--- src/rtl/mem_access_unit.sv ---
`timescale 1ns/1ps
// -----------------------------------------------------------------------------
// mem_access_unit
//
// Load/store sequencer between the CPU datapath and a 16-bit-granular,
// big-endian 32-bit data RAM. A byte/half/word request on a byte address is
// turned into registered RAM commands. Load data is extracted from the RAM word
// and sign/zero-extended. Byte stores do a read-modify-write of the containing
// halfword. Completion is a one-cycle resp_valid pulse.
//
// Optional feature macro: MAU_MISALIGN_TRAP_EN
//   defined   : misaligned or reserved-size requests complete at once with
//               resp_err=1 and resp_rdata=0, without touching the RAM.
//   undefined : low address bits are forced to the natural alignment, size 2'b11
//               is handled as a word access, and resp_err is always 0.
//
// Ports
//   clk, rst_n      clock; synchronous active-low reset
//   req_valid/ready request handshake (ready only while idle)
//   req_we          1 = store, 0 = load
//   req_size        00 byte, 01 half, 10 word, 11 reserved
//   req_signed      loads: 1 sign-extend, 0 zero-extend
//   req_addr        byte address (byte 0 = bits [31:24])
//   req_wdata       store data, right-justified for byte/half
//   resp_valid      one-cycle completion pulse
//   resp_rdata      extended load data (0 for stores), held between responses
//   resp_err        misaligned/reserved request, qualifies resp_valid
//   mem_we          RAM write enable
//   mem_addr        RAM word address (req_addr[ADDR_W-1:2])
//   mem_byte_sel    RAM half select: 0 = [31:16], 1 = [15:0]
//   mem_half_w      RAM halfword mode (half and byte ops)
//   mem_wdata       RAM write data; halfword writes use [15:0]
//   mem_rdata       RAM read data, valid the cycle after the read address
// -----------------------------------------------------------------------------
module mem_access_unit #(
  parameter int ADDR_W = 15,
  parameter int DATA_W = 32
) (
  input  logic              clk,
  input  logic              rst_n,
  input  logic              req_valid,
  output logic              req_ready,
  input  logic              req_we,
  input  logic [1:0]        req_size,
  input  logic              req_signed,
  input  logic [ADDR_W-1:0] req_addr,
  input  logic [DATA_W-1:0] req_wdata,
  output logic              resp_valid,
  output logic [DATA_W-1:0] resp_rdata,
  output logic              resp_err,
  output logic              mem_we,
  output logic [ADDR_W-3:0] mem_addr,
  output logic              mem_byte_sel,
  output logic              mem_half_w,
  output logic [DATA_W-1:0] mem_wdata,
  input  logic [DATA_W-1:0] mem_rdata
);

  localparam int AW_WORD = ADDR_W - 2;

  localparam logic [1:0] SZ_BYTE = 2'b00;
  localparam logic [1:0] SZ_HALF = 2'b01;
  localparam logic [1:0] SZ_WORD = 2'b10;
  localparam logic [1:0] SZ_RSVD = 2'b11;

  typedef enum logic [2:0] {
    ST_IDLE    = 3'd0,
    ST_READ    = 3'd1,
    ST_CAPT    = 3'd2,
    ST_RMW_RD  = 3'd3,
    ST_RMW_CAP = 3'd4,
    ST_WRITE   = 3'd5,
    ST_RESP    = 3'd6
  } state_t;

  // Select the addressed byte/half/word of a big-endian RAM word and extend it.
  function automatic logic [DATA_W-1:0] extract_load(
    input logic [DATA_W-1:0] rd,
    input logic [1:0]        size,
    input logic [1:0]        lo,
    input logic              sgn
  );
    logic [15:0] half_v;
    logic [7:0]  byte_v;
    half_v = lo[1] ? rd[15:0] : rd[31:16];
    byte_v = lo[0] ? half_v[7:0] : half_v[15:8];
    case (size)
      SZ_BYTE: extract_load = {{24{sgn & byte_v[7]}}, byte_v};
      SZ_HALF: extract_load = {{16{sgn & half_v[15]}}, half_v};
      default: extract_load = rd;
    endcase
  endfunction

  // Replace one byte of the addressed halfword, keeping its other byte.
  function automatic logic [15:0] merge_byte(
    input logic [DATA_W-1:0] rd,
    input logic [1:0]        lo,
    input logic [7:0]        wb
  );
    logic [15:0] half_v;
    half_v = lo[1] ? rd[15:0] : rd[31:16];
    if (lo[0]) begin
      merge_byte = {half_v[15:8], wb};
    end else begin
      merge_byte = {wb, half_v[7:0]};
    end
  endfunction

  state_t              state_q, state_d;
  logic                mem_we_q, mem_we_d;
  logic [AW_WORD-1:0]  mem_addr_q, mem_addr_d;
  logic                mem_byte_sel_q, mem_byte_sel_d;
  logic                mem_half_w_q, mem_half_w_d;
  logic [DATA_W-1:0]   mem_wdata_q, mem_wdata_d;
  logic                resp_valid_q, resp_valid_d;
  logic                resp_err_q, resp_err_d;
  logic [DATA_W-1:0]   resp_rdata_q, resp_rdata_d;
  logic [DATA_W-1:0]   load_data_q, load_data_d;
  logic [1:0]          size_q, size_d;
  logic [1:0]          lo_q, lo_d;
  logic                signed_q, signed_d;
  logic                store_q, store_d;
  logic                err_q, err_d;

  // Request decode as seen at the accept edge.
  logic [1:0]          acc_size_s;
  logic [1:0]          acc_lo_s;
  logic                trap_s;

`ifdef MAU_MISALIGN_TRAP_EN
  logic                misalign_s;

  // Flag requests that are not naturally aligned for their size.
  always_comb begin
    misalign_s = 1'b0;
    case (req_size)
      SZ_BYTE: misalign_s = 1'b0;
      SZ_HALF: misalign_s = req_addr[0];
      SZ_WORD: misalign_s = (req_addr[1:0] != 2'b00);
      default: misalign_s = 1'b1;
    endcase
  end

  assign trap_s     = misalign_s;
  assign acc_size_s = req_size;
  assign acc_lo_s   = req_addr[1:0];
`else
  assign trap_s     = 1'b0;
  assign acc_size_s = (req_size == SZ_RSVD) ? SZ_WORD : req_size;

  // Force the low address bits down to the natural alignment of the access.
  always_comb begin
    acc_lo_s = 2'b00;
    case (acc_size_s)
      SZ_BYTE: acc_lo_s = req_addr[1:0];
      SZ_HALF: acc_lo_s = {req_addr[1], 1'b0};
      default: acc_lo_s = 2'b00;
    endcase
  end
`endif

  // Sequencer next-state and next-output logic.
  always_comb begin
    state_d        = state_q;
    mem_we_d       = mem_we_q;
    mem_addr_d     = mem_addr_q;
    mem_byte_sel_d = mem_byte_sel_q;
    mem_half_w_d   = mem_half_w_q;
    mem_wdata_d    = mem_wdata_q;
    resp_valid_d   = 1'b0;
    resp_err_d     = resp_err_q;
    resp_rdata_d   = resp_rdata_q;
    load_data_d    = load_data_q;
    size_d         = size_q;
    lo_d           = lo_q;
    signed_d       = signed_q;
    store_d        = store_q;
    err_d          = err_q;

    case (state_q)
      ST_IDLE: begin
        if (req_valid) begin
          size_d   = acc_size_s;
          lo_d     = acc_lo_s;
          signed_d = req_signed;
          store_d  = req_we;
          err_d    = trap_s;
          if (trap_s) begin
            // Trapped request: answer straight away, RAM commands untouched.
            mem_we_d = 1'b0;
            state_d  = ST_RESP;
          end else begin
            mem_addr_d     = req_addr[ADDR_W-1:2];
            mem_byte_sel_d = acc_lo_s[1];
            mem_half_w_d   = (acc_size_s != SZ_WORD);
            if (acc_size_s == SZ_HALF) begin
              mem_wdata_d = {16'h0000, req_wdata[15:0]};
            end else begin
              // Byte stores keep the raw data; its low byte is merged later.
              mem_wdata_d = req_wdata;
            end
            if (!req_we) begin
              mem_we_d = 1'b0;
              state_d  = ST_READ;
            end else if (acc_size_s == SZ_BYTE) begin
              mem_we_d = 1'b0;
              state_d  = ST_RMW_RD;
            end else begin
              mem_we_d = 1'b1;
              state_d  = ST_WRITE;
            end
          end
        end else begin
          state_d = ST_IDLE;
        end
      end

      ST_READ: begin
        state_d = ST_CAPT;
      end

      ST_CAPT: begin
        load_data_d = extract_load(mem_rdata, size_q, lo_q, signed_q);
        state_d     = ST_RESP;
      end

      ST_RMW_RD: begin
        state_d = ST_RMW_CAP;
      end

      ST_RMW_CAP: begin
        mem_wdata_d = {16'h0000, merge_byte(mem_rdata, lo_q, mem_wdata_q[7:0])};
        mem_we_d    = 1'b1;
        state_d     = ST_WRITE;
      end

      ST_WRITE: begin
        // The write enable lives exactly one cycle.
        mem_we_d = 1'b0;
        state_d  = ST_RESP;
      end

      ST_RESP: begin
        resp_valid_d = 1'b1;
        resp_err_d   = err_q;
        if (store_q || err_q) begin
          resp_rdata_d = {DATA_W{1'b0}};
        end else begin
          resp_rdata_d = load_data_q;
        end
        state_d = ST_IDLE;
      end

      default: begin
        mem_we_d = 1'b0;
        state_d  = ST_IDLE;
      end
    endcase
  end

  // State and output registers with synchronous active-low reset.
  always_ff @(posedge clk) begin
    if (!rst_n) begin
      state_q        <= ST_IDLE;
      mem_we_q       <= 1'b0;
      mem_addr_q     <= {AW_WORD{1'b0}};
      mem_byte_sel_q <= 1'b0;
      mem_half_w_q   <= 1'b0;
      mem_wdata_q    <= {DATA_W{1'b0}};
      resp_valid_q   <= 1'b0;
      resp_err_q     <= 1'b0;
      resp_rdata_q   <= {DATA_W{1'b0}};
      load_data_q    <= {DATA_W{1'b0}};
      size_q         <= 2'b00;
      lo_q           <= 2'b00;
      signed_q       <= 1'b0;
      store_q        <= 1'b0;
      err_q          <= 1'b0;
    end else begin
      state_q        <= state_d;
      mem_we_q       <= mem_we_d;
      mem_addr_q     <= mem_addr_d;
      mem_byte_sel_q <= mem_byte_sel_d;
      mem_half_w_q   <= mem_half_w_d;
      mem_wdata_q    <= mem_wdata_d;
      resp_valid_q   <= resp_valid_d;
      resp_err_q     <= resp_err_d;
      resp_rdata_q   <= resp_rdata_d;
      load_data_q    <= load_data_d;
      size_q         <= size_d;
      lo_q           <= lo_d;
      signed_q       <= signed_d;
      store_q        <= store_d;
      err_q          <= err_d;
    end
  end

  assign req_ready    = (state_q == ST_IDLE);
  assign resp_valid   = resp_valid_q;
  assign resp_err     = resp_err_q;
  assign resp_rdata   = resp_rdata_q;
  assign mem_we       = mem_we_q;
  assign mem_addr     = mem_addr_q;
  assign mem_byte_sel = mem_byte_sel_q;
  assign mem_half_w   = mem_half_w_q;
  assign mem_wdata    = mem_wdata_q;

endmodule

--- config.mk ---
export PLATFORM = ihp-sg13g2
export DESIGN_NAME = mem_access_unit
export DESIGN_NICKNAME = d
export VERILOG_FILES = /design/src/rtl/mem_access_unit.sv
export SDC_FILE = /design/constraint.sdc
export NUM_CORES = 1
export LEC_CHECK = 0
export BUFFER_PORTS_ARGS = -buffer_cell sg13g2_buf_2
export CAP_MARGIN = 15
export CORE_UTILIZATION = 50
export DETAILED_ROUTE_END_ITERATION = 10
export PLACE_DENSITY = 0.77
export SYNTH_ARGS = -nofsm -noshare
export SYNTH_HDL_FRONTEND = slang
export SYNTH_SLANG_ARGS = --single-unit
export TNS_END_PERCENT = 10
--- constraint.sdc ---
create_clock -name clk -period 1.3 [get_ports clk]
set_input_delay 0.195 -clock clk [delete_from_list [all_inputs] [get_ports clk]]
set_output_delay 0.195 -clock clk [all_outputs]
set_load 0.05 [all_outputs]
==> key figures, run 1 <==
Global route
  – Largest net degree at the start of global routing: 17
  – Total track usage: 0.104
  – Total gr overflow: 0
  – Vias in the first global route: approximately 5700
  – Initial antenna violation count: 0
  – First-pass GRT wire length: 39.2 mm
  – Global route hottest layer: Metal2
  – Metal4 global-route usage: 0.00366
  – GR Layer Usage Metal3: 0.158
  – Grt Metal2 use: 0.269

Synthesis
  – Synth Register Bits: 121
  – Simple-gate portion of the synthesized area: 0.126
  – Synth Cell Area: between 0.01 and 0.015 mm2
  – Synth Instances: approximately 610
  – Synthesis Warnings: 1
  – Register area share after synthesis: 0.548
  – XOR/XNOR share of the synthesized area: 0
  – Largest family of logic cells by synthesized area: compound AO/OA/AOI/OAI gates
  – Mux share of post-synthesis cell area: 0.0671
  – Yosys cell types: 29
  – Syn avg cell area: 17.8 um2
  – Complex-gate fraction of the synthesized area: 0.175

STA
  – Slew HR: 0.824
  – Final hold violations: 0
  – Final Slew Violations: 0
  – Crit share post-route: 0.932
  – Slew @ Worst Pin: between 0.4 and 0.5 ns
  – Minimum clock period: 1.21 ns
  – Setup total negative slack: 0 ns
  – RSZ-0062 raised after global routing: false
  – Final Skew: 0.0160 ns
  – Max-fanout violation count: 1
  – Fmax: 825 MHz
  – Final Setup Violations: 0
  – PnR worst setup slack: 0.0878 ns

Routing
  – Detailed Route WL: 26.2 mm
  – DRC Markers: 0
  – Routed len/inst: 26.6 um
  – Drt first pass iters: 5
  – Via-to-Cell Ratio: 5.63
  – DR iter-0 viols: about 550
  – ANT nets after route: 0
  – Vias: 5552

Floorplanning
  – Taps Inserted: 0
  – I/O Pins: 169
  – Die area: 0.0332 mm2
  – Cell Rows: 38
  – Horiz. Die Dim: between 150 and 200 um
  – Core region area: 0.0210 mm2
  – Chip height: 182 um
  – Initial Utilization: 0.514

Final layout
  – FF/Latch Area: 0.00593 mm2
  – Nets: between 1000 and 1500
  – Most frequent cells in the layout: 174 x buf_2, 121 x tiehi, 119 x dfrbpq_1
  – ANT cells: 0
  – Commonest non-fill, non-tap cell in the layout: buf_2
  – Final-layout fill cell count: 961
  – Multi-input logic area: ~0.004 mm2
  – P&R area growth vs syn: 39.1%
  – Fraction of layout cells with a size suffix above 1: 0.245

Run status
  – Status: complete, but fails checks
  – Failing checks: fanout limit

Clocking
  – CTS H-tree depth: 5
  – Sink Count: 121
  – Worst-skew pair later-pin latency: 0.37 ns
  – Setup bufs post-CTS: 0
  – Worst-path clk slew: 0.02 ns
  – Root buffer cell: buf_8
  – Clock Path Buffers: 3
  – Inserted Clock Buffers: 49
  – CTS tree: built

Worst setup path
  – Crit path capture type: output port
  – CP max stage cell: dfrbpq_2
  – Worst r2r dst: load_data_q[24]
  – Critical Path RT: 1.11 ns
  – Worst reg2reg setup slack: 0.11 ns
  – Crit path kind: flop to output port
  – Worst EP arrival: 1.02 ns
  – CP startpoint kind: flop
  – R2r worst-path depth: 5
  – Critical Path Sink: mem_byte_sel
  – CP startpoint: mem_byte_sel
  – Crit-path max cell delay: around 0.23 ns
  – CP max FO: 7
  – RR Startpoint: state_q[1]
  – Cells along the critical path: buf_2 -> buf_1 -> buf_4

Power and ir drop
  – Pwr dens: roughly 800 mW/mm2
  – Pleak: 486 nW
  – Worst VDD drop: 0.0102 V
  – Final Power: 12.0 mW

Placed design
  – DP Worst Slack: 0.117 ns
  – Port Buffers: 167
  – DP HPWL: 20.1 mm
  – Gpl congestion: 0.565

Hold path
  – HP Start: req_addr[6]
  – Hold crit path type: input port to flop

Job
  – Max-Cap Viols: 0
critical path: cells and delay by family (launching register included):
family / cells / cell delay [ns]
flops: 1 / 0.23
buf+inv: 3 / 0.44
final cells by class:
type                    instances  share of cell area
flip-flops and latches        121               0.394
clock inverters                 7             0.00253
inverters                      47              0.0170
clock buffers                  49               0.100
repair buffers                254               0.162
multi-input cells             387               0.265
tie cells                     122              0.0589
worst min path at each step:
stage                          to  slack, ns  depth (start not counted)
floorplan                 store_q       0.28                          2
global placement    resp_rdata[1]       0.27                          2
detailed placement  resp_rdata[5]       0.28                          2
CTS                 mem_wdata[31]     0.0004                          3
global route        mem_wdata[21]      0.006                          3
finish                mem_addr[4]       0.02                          3
synthesized netlist by cell type, drive strengths merged:
| library cell | number | area (um2) |
|---|---|---|
| a21o | 25 | 318 |
| a21oi | 49 | 450 |
| a221oi | 25 | 363 |
| a22oi | 32 | 347 |
| and2 | 11 | 99.8 |
| buf | 50 | 635 |
| dfrbpq | 121 | 5930 |
| inv | 47 | 256 |
| mux2 | 40 | 726 |
| nand2 | 89 | 650 |
| nand2b | 5 | 45.4 |
| nand3 | 5 | 45.4 |
| nand3b | 2 | 25.4 |
| nand4 | 1 | 10.9 |
| nor2 | 40 | 290 |
| nor2b | 12 | 112 |
| nor3 | 2 | 32.7 |
| nor4 | 2 | 43.5 |
| o21ai | 46 | 417 |
| or2 | 1 | 9.07 |
| tiehi | 1 | 7.26 |
| tielo | 1 | 7.26 |
power by group:
group | internal [mW] | switching, mW
sequential | 5.39 | 0.0966
combinational | 0.544 | 0.909
clock | 3.66 | 1.45
through the flow:
step / hold WS (ns) / cell area [um2] / instances / utilization
2_1_floorplan: 0.275 / 11700 / 727 / -
3_3_place_gp: 0.271 / 13200 / 911 / 0.626
3_5_place_dp: 0.277 / 13200 / 911 / 0.626
4_1_cts: 0.000426 / 14900 / 977 / 0.707
5_1_grt: 0.00649 / 15000 / 987 / 0.715
6_report: 0.0189 / 15000 / 987 / 0.715
flip-flops by register name, indices dropped and copies added, names as in the netlist:
| name | count |
|---|---|
| signed_q | 1 |
| resp_rdata | 32 |
| mem_half_w | 1 |
| lo_q | 1 |
| resp_valid | 1 |
| load_data_q | 32 |
| size_q | 2 |
| mem_we | 1 |
| state_q | 3 |
| mem_wdata | 32 |
| mem_addr | 13 |
| store_q | 1 |
| mem_byte_sel | 1 |
what timing repair did:
action                                  in CTS  in global routing
resized for setup                            0                  4
endpoints found under the setup margin       0                  7
hold buffers                                10                 10
endpoints found under the hold margin       10                 10
cell families after synthesis:
group                  Yosys count
AO/OA/AOI/OAI                  177
AND/OR/NAND/NOR                170
flip-flops                     121
buffers and inverters           97
multiplexers                    40
other                            2
layer usage:
| layer | part of all wire | wire [um] |
|---|---|---|
| Metal2 | 0.53 | 13900 |
| Metal3 | 0.42 | 11000 |
| Metal4 | 0.048 | 1270 |
| Metal5 | 0.00080 | 21 |
Power figures use the tool's default switching activity.
==> run 2: changes to the inputs <==
--- a/config.mk
+++ b/config.mk
@@ -5,6 +5,7 @@
 export SDC_FILE = /design/constraint.sdc
 export NUM_CORES = 1
 export LEC_CHECK = 0
+export ABC_AREA = 1
 export BUFFER_PORTS_ARGS = -buffer_cell sg13g2_buf_2
 export CAP_MARGIN = 15
 export CORE_UTILIZATION = 50
==> key figures, run 2 <==
Clocking
  – Worst-path clk slew: 0.02 ns (about the same)
  – Sink Count: 121 (unchanged)
  – Worst-skew pair later-pin latency: 0.36 ns (was 0.37 ns)
  – Inserted Clock Buffers: 49 (unchanged)
  – Root buffer cell: buf_8 (unchanged)
  – CTS H-tree depth: 5 (unchanged)
  – CTS tree: built (unchanged)
  – Clock Path Buffers: 3 (unchanged)
  – Setup bufs post-CTS: 0 (unchanged)

Synthesis
  – Synth Register Bits: 121 (unchanged)
  – Synth Cell Area: 0.0108 mm2 (about the same)
  – Top FF cell, synth: dfrbpq_1 (unchanged)
  – Top cells by count, synth: 121 x dfrbpq_1, 110 x nand2_1, 89 x a21oi_1, 78 x o21ai_1, 75 x nand3_1 (was 121 x dfrbpq_1, 88 x nand2_1, 48 x a21oi_1, 47 x inv_1, 46 x o21ai_1)
  – Post-synth top area share: 0.547 (was 0.548)
  – Synthesis Warnings: 1 (unchanged)
  – Count leader, synth: dfrbpq_1 (unchanged)
  – Yosys cell types: 26 (was 29)
  – Synth Instances: 675 (was 607)
  – Register area share after synthesis: 0.547 (was 0.548)
  – Area leader, netlist: dfrbpq_1 (unchanged)
  – Syn avg cell area: 16.0 um2 (was 17.8 um2)
  – Synth area leaders: dfrbpq_1 55%, a21oi_1 7.5%, nand2_1 7.4% (was dfrbpq_1 55%, mux2_1 6.7%, nand2_1 5.9%)

Routing
  – Routed len/inst: 24.1 um (was 26.6 um)
  – Routed length on Metal3: 11.5 mm (was 11.0 mm)
  – Detailed Route WL: 25.3 mm (was 26.2 mm)
  – Wl on Metal2: 13.0 mm (was 13.9 mm)
  – DRC Markers: 0 (unchanged)
  – Metal4 wire len: 716 um (was 1.27 mm)
  – ANT nets after route: 0 (unchanged)
  – DR iter-0 viols: 339 (was 549)
  – Drt first pass iters: 5 (unchanged)
  – Via-to-Cell Ratio: 5.36 (was 5.63)
  – Vias: 5627 (was 5552)

STA
  – Final hold violations: 0 (unchanged)
  – Max-fanout violation count: 1 (unchanged)
  – Min Hold Slack: 0.0253 ns (was 0.0189 ns)
  – Slew @ Worst Pin: 0.279 ns (was 0.442 ns)
  – Crit share post-route: 0.931 (was 0.932)
  – Slew HR: 0.889 (was 0.824)
  – Final Slew Violations: 0 (unchanged)
  – RSZ-0062 raised after global routing: true (was false)
  – Fmax: 827 MHz (was 825 MHz)
  – Final Setup Violations: 0 (unchanged)
  – Final Skew: 0.00543 ns (was 0.0160 ns)
  – Minimum clock period: 1.21 ns (about the same)

Power and ir drop
  – Pwr dens: 884 mW/mm2 (was 800 mW/mm2)
  – Worst VDD drop: 0.00807 V (was 0.0102 V)
  – Pleak: 487 nW (was 486 nW)

Floorplanning
  – Horiz. Die Dim: 182 um (about the same)
  – Core region area: 0.0211 mm2 (was 0.0210 mm2)
  – Initial Utilization: 0.513 (was 0.514)
  – Taps Inserted: 0 (unchanged)
  – Die area: 0.0332 mm2 (about the same)
  – I/O Pins: 169 (unchanged)
  – Chip height: 182 um (about the same)
  – Cell Rows: 38 (unchanged)

Worst setup path
  – Worst EP arrival: 1.44 ns (was 1.02 ns)
  – Cells along the critical path: nor2_1 -> nand2_1 -> buf_1 -> a21oi_2 -> buf_1 -> a22oi_1 -> nor2_1 (was buf_2 -> buf_1 -> buf_4)
  – Crit path kind: flop to flop (was flop to output port)
  – Critical Path RT: 1.54 ns (was 1.11 ns)
  – CP max FO: 8 (was 7)
  – CP bufs+invs: 2 (was 3)
  – Crit path capture type: flop (was output port)
  – CP max stage cell: dfrbpq_1 (was dfrbpq_2)
  – Crit-path max cell delay: 0.20 ns (was 0.23 ns)
  – Crit path max-delay family: buffers and inverters (unchanged)
  – CP startpoint kind: flop (unchanged)

Global route
  – Total track usage: 0.103 (was 0.104)
  – Total gr overflow: 0 (unchanged)
  – First-pass GRT wire length: 38.8 mm (was 39.2 mm)
  – Vias in the first global route: 5814 (was 5679)
  – Largest net degree at the start of global routing: 17 (unchanged)
  – Initial antenna violation count: 0 (unchanged)

Final layout
  – Commonest non-fill, non-tap cell in the layout: buf_2 (unchanged)
  – P&R area growth vs syn: 37.0% (was 39.1%)
  – Fraction of layout cells with a size suffix above 1: 0.254 (was 0.245)
  – ANT cells: 0 (unchanged)
  – Most frequent cells in the layout: 185 x buf_2, 121 x dfrbpq_1, 121 x tiehi (was 174 x buf_2, 121 x tiehi, 119 x dfrbpq_1)
  – Multi-input logic area: 0.00404 mm2 (was 0.00399 mm2)
  – FF/Latch Area: 0.00593 mm2 (about the same)
  – Final-layout fill cell count: 1033 (was 961)
  – Design Area, Final: 0.0148 mm2 (was 0.0150 mm2)
  – Nets: 1131 (was 1068)

Placed design
  – Gpl congestion: 0.590 (was 0.565)
  – Port Buffers: 167 (unchanged)
  – DP HPWL: 19.8 mm (was 20.1 mm)
  – Placed Area: 0.0132 mm2 (about the same)

Run status
  – Status: complete, but fails checks (unchanged)
  – Failing checks: fanout limit (unchanged)

Job
  – Max-Cap Viols: 0 (unchanged)

Hold path
  – Hold crit path type: input port to flop (unchanged)
[run 2: cell types whose count changed in the layout (fill, tap and decap cells not counted), sizes merged, moves of 11 or more]
cell,change
a21o,-25
nand3,+70
a22oi,-14
o21ai,+32
nand2,+24
buf,+15
a21oi,+51
dlygate4sd3,-19
a221oi,-25
nor2,+18
inv,-11
mux2,-40
and2,-11
[run 2: area by class of cell]
type / instances / share of cell area
clock buffers: 49 / 0.101
clock inverters: 7 / 0.00257
inverters: 36 / 0.0149
multi-input cells: 465 / 0.272
flip-flops and latches: 121 / 0.399
tie cells: 122 / 0.0597
repair buffers: 250 / 0.150
[run 2: logic make-up (layout without fill, tap and decap cells)]
logic type             count (synthesis)  in the layout  synth area share
AO/OA/AOI/OAI                        196            196             0.173
buffers and inverters                 87            342            0.0787
flip-flops                           121            121             0.547
other                                  2            122           0.00134
AND/OR/NAND/NOR                      269            269             0.200
[run 2: worst paths after layout]
kind | from | endpoint | slack (ns) | cells after the start
hold / removal | req_wdata[16] | mem_wdata[16] | 0.03 | 3
setup reg to reg | state_q[0] | mem_wdata[22] | 0.09 | 7
hold reg to reg | mem_addr[2] | mem_addr[2] | 0.28 | 2
setup / recovery | state_q[0] | mem_wdata[22] | 0.09 | 7
[run 2: stage by stage]
stage	util	std cells	power, mW	setup WS [ns]	setup TNS (ns)
finish	0.703	1050	13.1	0.0903	0
global route	0.703	1050	13.6	-0.0179	-0.0575
CTS	0.701	1049	13.1	0.00611	0
detailed placement	0.628	993	8.02	-0.0281	-0.0715
global placement	0.628	993	7.98	0.0192	0
floorplan	-	795	7.42	0.186	0
[run 2: repair_timing]
item	4_1_cts	5_1_grt
hold buffers	0	1
resized for setup	0	11
setup endpoints to repair	0	63
endpoints found under the hold margin	0	1
[run 2: metal layers]
layer | up-vias | part of all wire | global-route usage
Metal1 | 3005 | - | -
Metal2 | 2494 | 0.52 | 0.251
Metal3 | 128 | 0.46 | 0.167
Metal4 | 0 | 0.028 | 0.00230
Metal5 | - | 0 | 0
[run 2: where the power goes]
group / internal [mW] / switching [mW] / total (mW)
clock network: 3.65 / 1.44 / 5.10
logic: 0.671 / 1.46 / 2.13
registers: 5.70 / 0.199 / 5.89
total: 10.0 / 3.10 / 13.1
[run 2: tightest hold or removal path: stages]
cell	delay, ns
buf_2	0.06
a22oi_1	0.06
nor2_1	0.04
==> run 3: changes to the inputs <==
--- a/config.mk
+++ b/config.mk
@@ -8,6 +8,7 @@
 export ABC_AREA = 1
 export BUFFER_PORTS_ARGS = -buffer_cell sg13g2_buf_2
 export CAP_MARGIN = 15
+export CORE_MARGIN = 20
 export CORE_UTILIZATION = 50
 export DETAILED_ROUTE_END_ITERATION = 10
 export PLACE_DENSITY = 0.77
==> key figures, run 3 (same netlist as run 2, synthesis figures left out) <==
Run status
  – Status: complete, but fails checks (unchanged)
  – Failing checks: fanout limit (unchanged)

Floorplanning
  – Die area: 0.0350 mm2 (was 0.0332 mm2)
  – Chip height: 187 um (was 182 um)
  – Taps Inserted: 0 (unchanged)
  – Initial Utilization: 0.513 (unchanged)
  – Cell Rows: 38 (unchanged)
  – Horiz. Die Dim: 187 um (was 182 um)
  – I/O Pins: 169 (unchanged)
  – Core region area: 0.0211 mm2 (unchanged)

Job
  – Max-Cap Viols: 0 (unchanged)

Final layout
  – ANT cells: 0 (unchanged)
  – Nets: 1137 (was 1131)
  – Commonest non-fill, non-tap cell in the layout: buf_2 (unchanged)
  – Most frequent cells in the layout: 177 x buf_2, 121 x dfrbpq_1, 121 x tiehi (was 185 x buf_2, 121 x dfrbpq_1, 121 x tiehi)
  – P&R area growth vs syn: 37.2% (was 37.0%)
  – Final-layout fill cell count: 1028 (was 1033)
  – Fraction of layout cells with a size suffix above 1: 0.245 (was 0.254)
  – Non-filler cells, final: 1056 (was 1050)

Worst setup path
  – CP bufs+invs: 2 (unchanged)
  – Crit path kind: flop to output port (was flop to flop)
  – CP max FO: 6 (was 8)
  – Crit path max-delay family: buffers and inverters (unchanged)
  – Worst reg2reg setup slack: 0.14 ns (was 0.09 ns)
  – RR Startpoint: state_q[1] (was state_q[0])
  – Worst EP arrival: 0.97 ns (was 1.44 ns)
  – Critical Path RT: 1.11 ns (was 1.54 ns)
  – CP max stage cell: dfrbpq_1 (unchanged)
  – R2r worst-path depth: 9 (was 7)
  – Worst r2r dst: load_data_q[23] (was mem_wdata[22])
  – Cells along the critical path: buf_1 -> nor3_1 -> buf_2 (was nor2_1 -> nand2_1 -> buf_1 -> a21oi_2 -> buf_1 -> a22oi_1 -> nor2_1)
  – Crit-path max cell delay: 0.19 ns (was 0.20 ns)
  – Crit path capture type: output port (was flop)
  – CP startpoint kind: flop (unchanged)
  – Critical path depth: 3 (was 7)

STA
  – Fmax: 858 MHz (was 827 MHz)
  – Final Setup Violations: 0 (unchanged)
  – PnR worst setup slack: 0.135 ns (was 0.0903 ns)
  – Final Slew Violations: 0 (unchanged)
  – Slew @ Worst Pin: 0.271 ns (was 0.279 ns)
  – Final Skew: 0.00571 ns (was 0.00543 ns)
  – Crit share post-route: 0.896 (was 0.931)
  – Min Hold Slack: 0.0275 ns (was 0.0253 ns)
  – Minimum clock period: 1.17 ns (was 1.21 ns)
  – Max-fanout violation count: 1 (unchanged)
  – RSZ-0062 raised after global routing: false (was true)
  – Final hold violations: 0 (unchanged)
  – Slew HR: 0.892 (was 0.889)
  – Setup total negative slack: 0 ns (unchanged)

Routing
  – Detailed Route WL: 26.1 mm (was 25.3 mm)
  – Metal4 wire len: 728 um (was 716 um)
  – DRC Markers: 0 (unchanged)
  – Routed length on Metal3: 11.9 mm (was 11.5 mm)
  – Wl on Metal2: 13.4 mm (was 13.0 mm)
  – ANT nets after route: 0 (unchanged)
  – DR iter-0 viols: 219 (was 339)
  – Vias: 5662 (was 5627)
  – Via-to-Cell Ratio: 5.36 (about the same)
  – Routed len/inst: 24.7 um (was 24.1 um)
  – Drt first pass iters: 4 (was 5)

Power and ir drop
  – Pleak: 485 nW (was 487 nW)
  – Worst VDD drop: 0.0211 V (was 0.00807 V)
  – Pwr dens: 884 mW/mm2 (about the same)

Hold path
  – HP Start: req_wdata[24] (was req_wdata[16])
  – Hold EP: mem_wdata[24] (was mem_wdata[16])
  – Hold path depth: 3 (unchanged)
  – Hold crit path type: input port to flop (unchanged)

Clocking
  – Clock Path Buffers: 3 (unchanged)
  – CTS tree: built (unchanged)
  – Setup bufs post-CTS: 0 (unchanged)
  – Cts-stage hold buffer count: 0 (unchanged)
  – Root buffer cell: buf_8 (unchanged)
  – Sink Count: 121 (unchanged)
  – CTS H-tree depth: 5 (unchanged)
  – Inserted Clock Buffers: 49 (unchanged)
  – Worst-skew pair later-pin latency: 0.36 ns (about the same)
  – Worst-path clk slew: 0.02 ns (about the same)
  – Post-CTS Resized: 0 (unchanged)

Global route
  – Largest net degree at the start of global routing: 17 (unchanged)
  – First-pass GRT wire length: 39.3 mm (was 38.8 mm)
  – Total gr overflow: 0 (unchanged)
  – Vias in the first global route: 5834 (was 5814)
  – Total track usage: 0.101 (was 0.103)
  – Initial antenna violation count: 0 (unchanged)

Placed design
  – Gpl congestion: 0.595 (was 0.590)
  – DP Worst Slack: 0.0504 ns (was -0.0281 ns)
  – DP HPWL: 20.6 mm (was 19.8 mm)
  – Port Buffers: 167 (unchanged)
  – Placed Cells: 1000 (was 993)
run 3: cell count changes in the layout (fill, tap and decap cells not counted), sizes merged:
cell | before | now
buf | 298 | 305
dlygate4sd3 | 1 | 0
run 3: worst max path at each step:
| stage | from | endpoint |
|---|---|---|
| global route | state_q[1] | resp_rdata[21] |
| CTS | state_q[1] | resp_rdata[21] |
| detailed placement | req_valid | mem_wdata[11] |
| global placement | req_valid | mem_addr[6] |
| finish | state_q[2] | req_ready |
| floorplan | mem_byte_sel | load_data_q[21] |
run 3: area by class of cell:
type	instances	area [um2]	area share
clock buffers	49	1500	0.101
inverters	36	221	0.0149
flip-flops and latches	121	5930	0.399
clock inverters	7	38.1	0.00256
repair buffers	256	2230	0.150
multi-input cells	465	4050	0.272
tie cells	122	885	0.0596
run 3: through the flow:
stage,total power [mW],util,instance area [um2]
2_1_floorplan,7.42,-,11700
3_3_place_gp,7.98,0.630,13300
3_5_place_dp,8.03,0.630,13300
4_1_cts,13.2,0.703,14800
5_1_grt,13.6,0.704,14900
6_report,13.1,0.704,14900
run 3: worst reg2reg max path, stage by stage, from the launching register on:
cell	delay, ns
dfrbpq_1	0.21
inv_1	0.07
nor2_1	0.10
inv_1	0.08
nor2_2	0.07
buf_8	0.10
buf_2	0.13
buf_4	0.14
o21ai_1	0.09
a21oi_2	0.06
run 3: routing by layer:
| metal | part of all wire | vias to the layer above | global-route usage |
|---|---|---|---|
| Metal5 | 0 | - | 0 |
| Metal4 | 0.028 | 0 | 0 |
| Metal3 | 0.46 | 119 | 0.166 |
| Metal2 | 0.51 | 2522 | 0.245 |
| Metal1 | - | 3021 | - |
run 3: where the power goes:
part	switching, mW	internal (mW)
clock	1.45	3.65
sequential	0.195	5.69
combinational	1.48	0.664
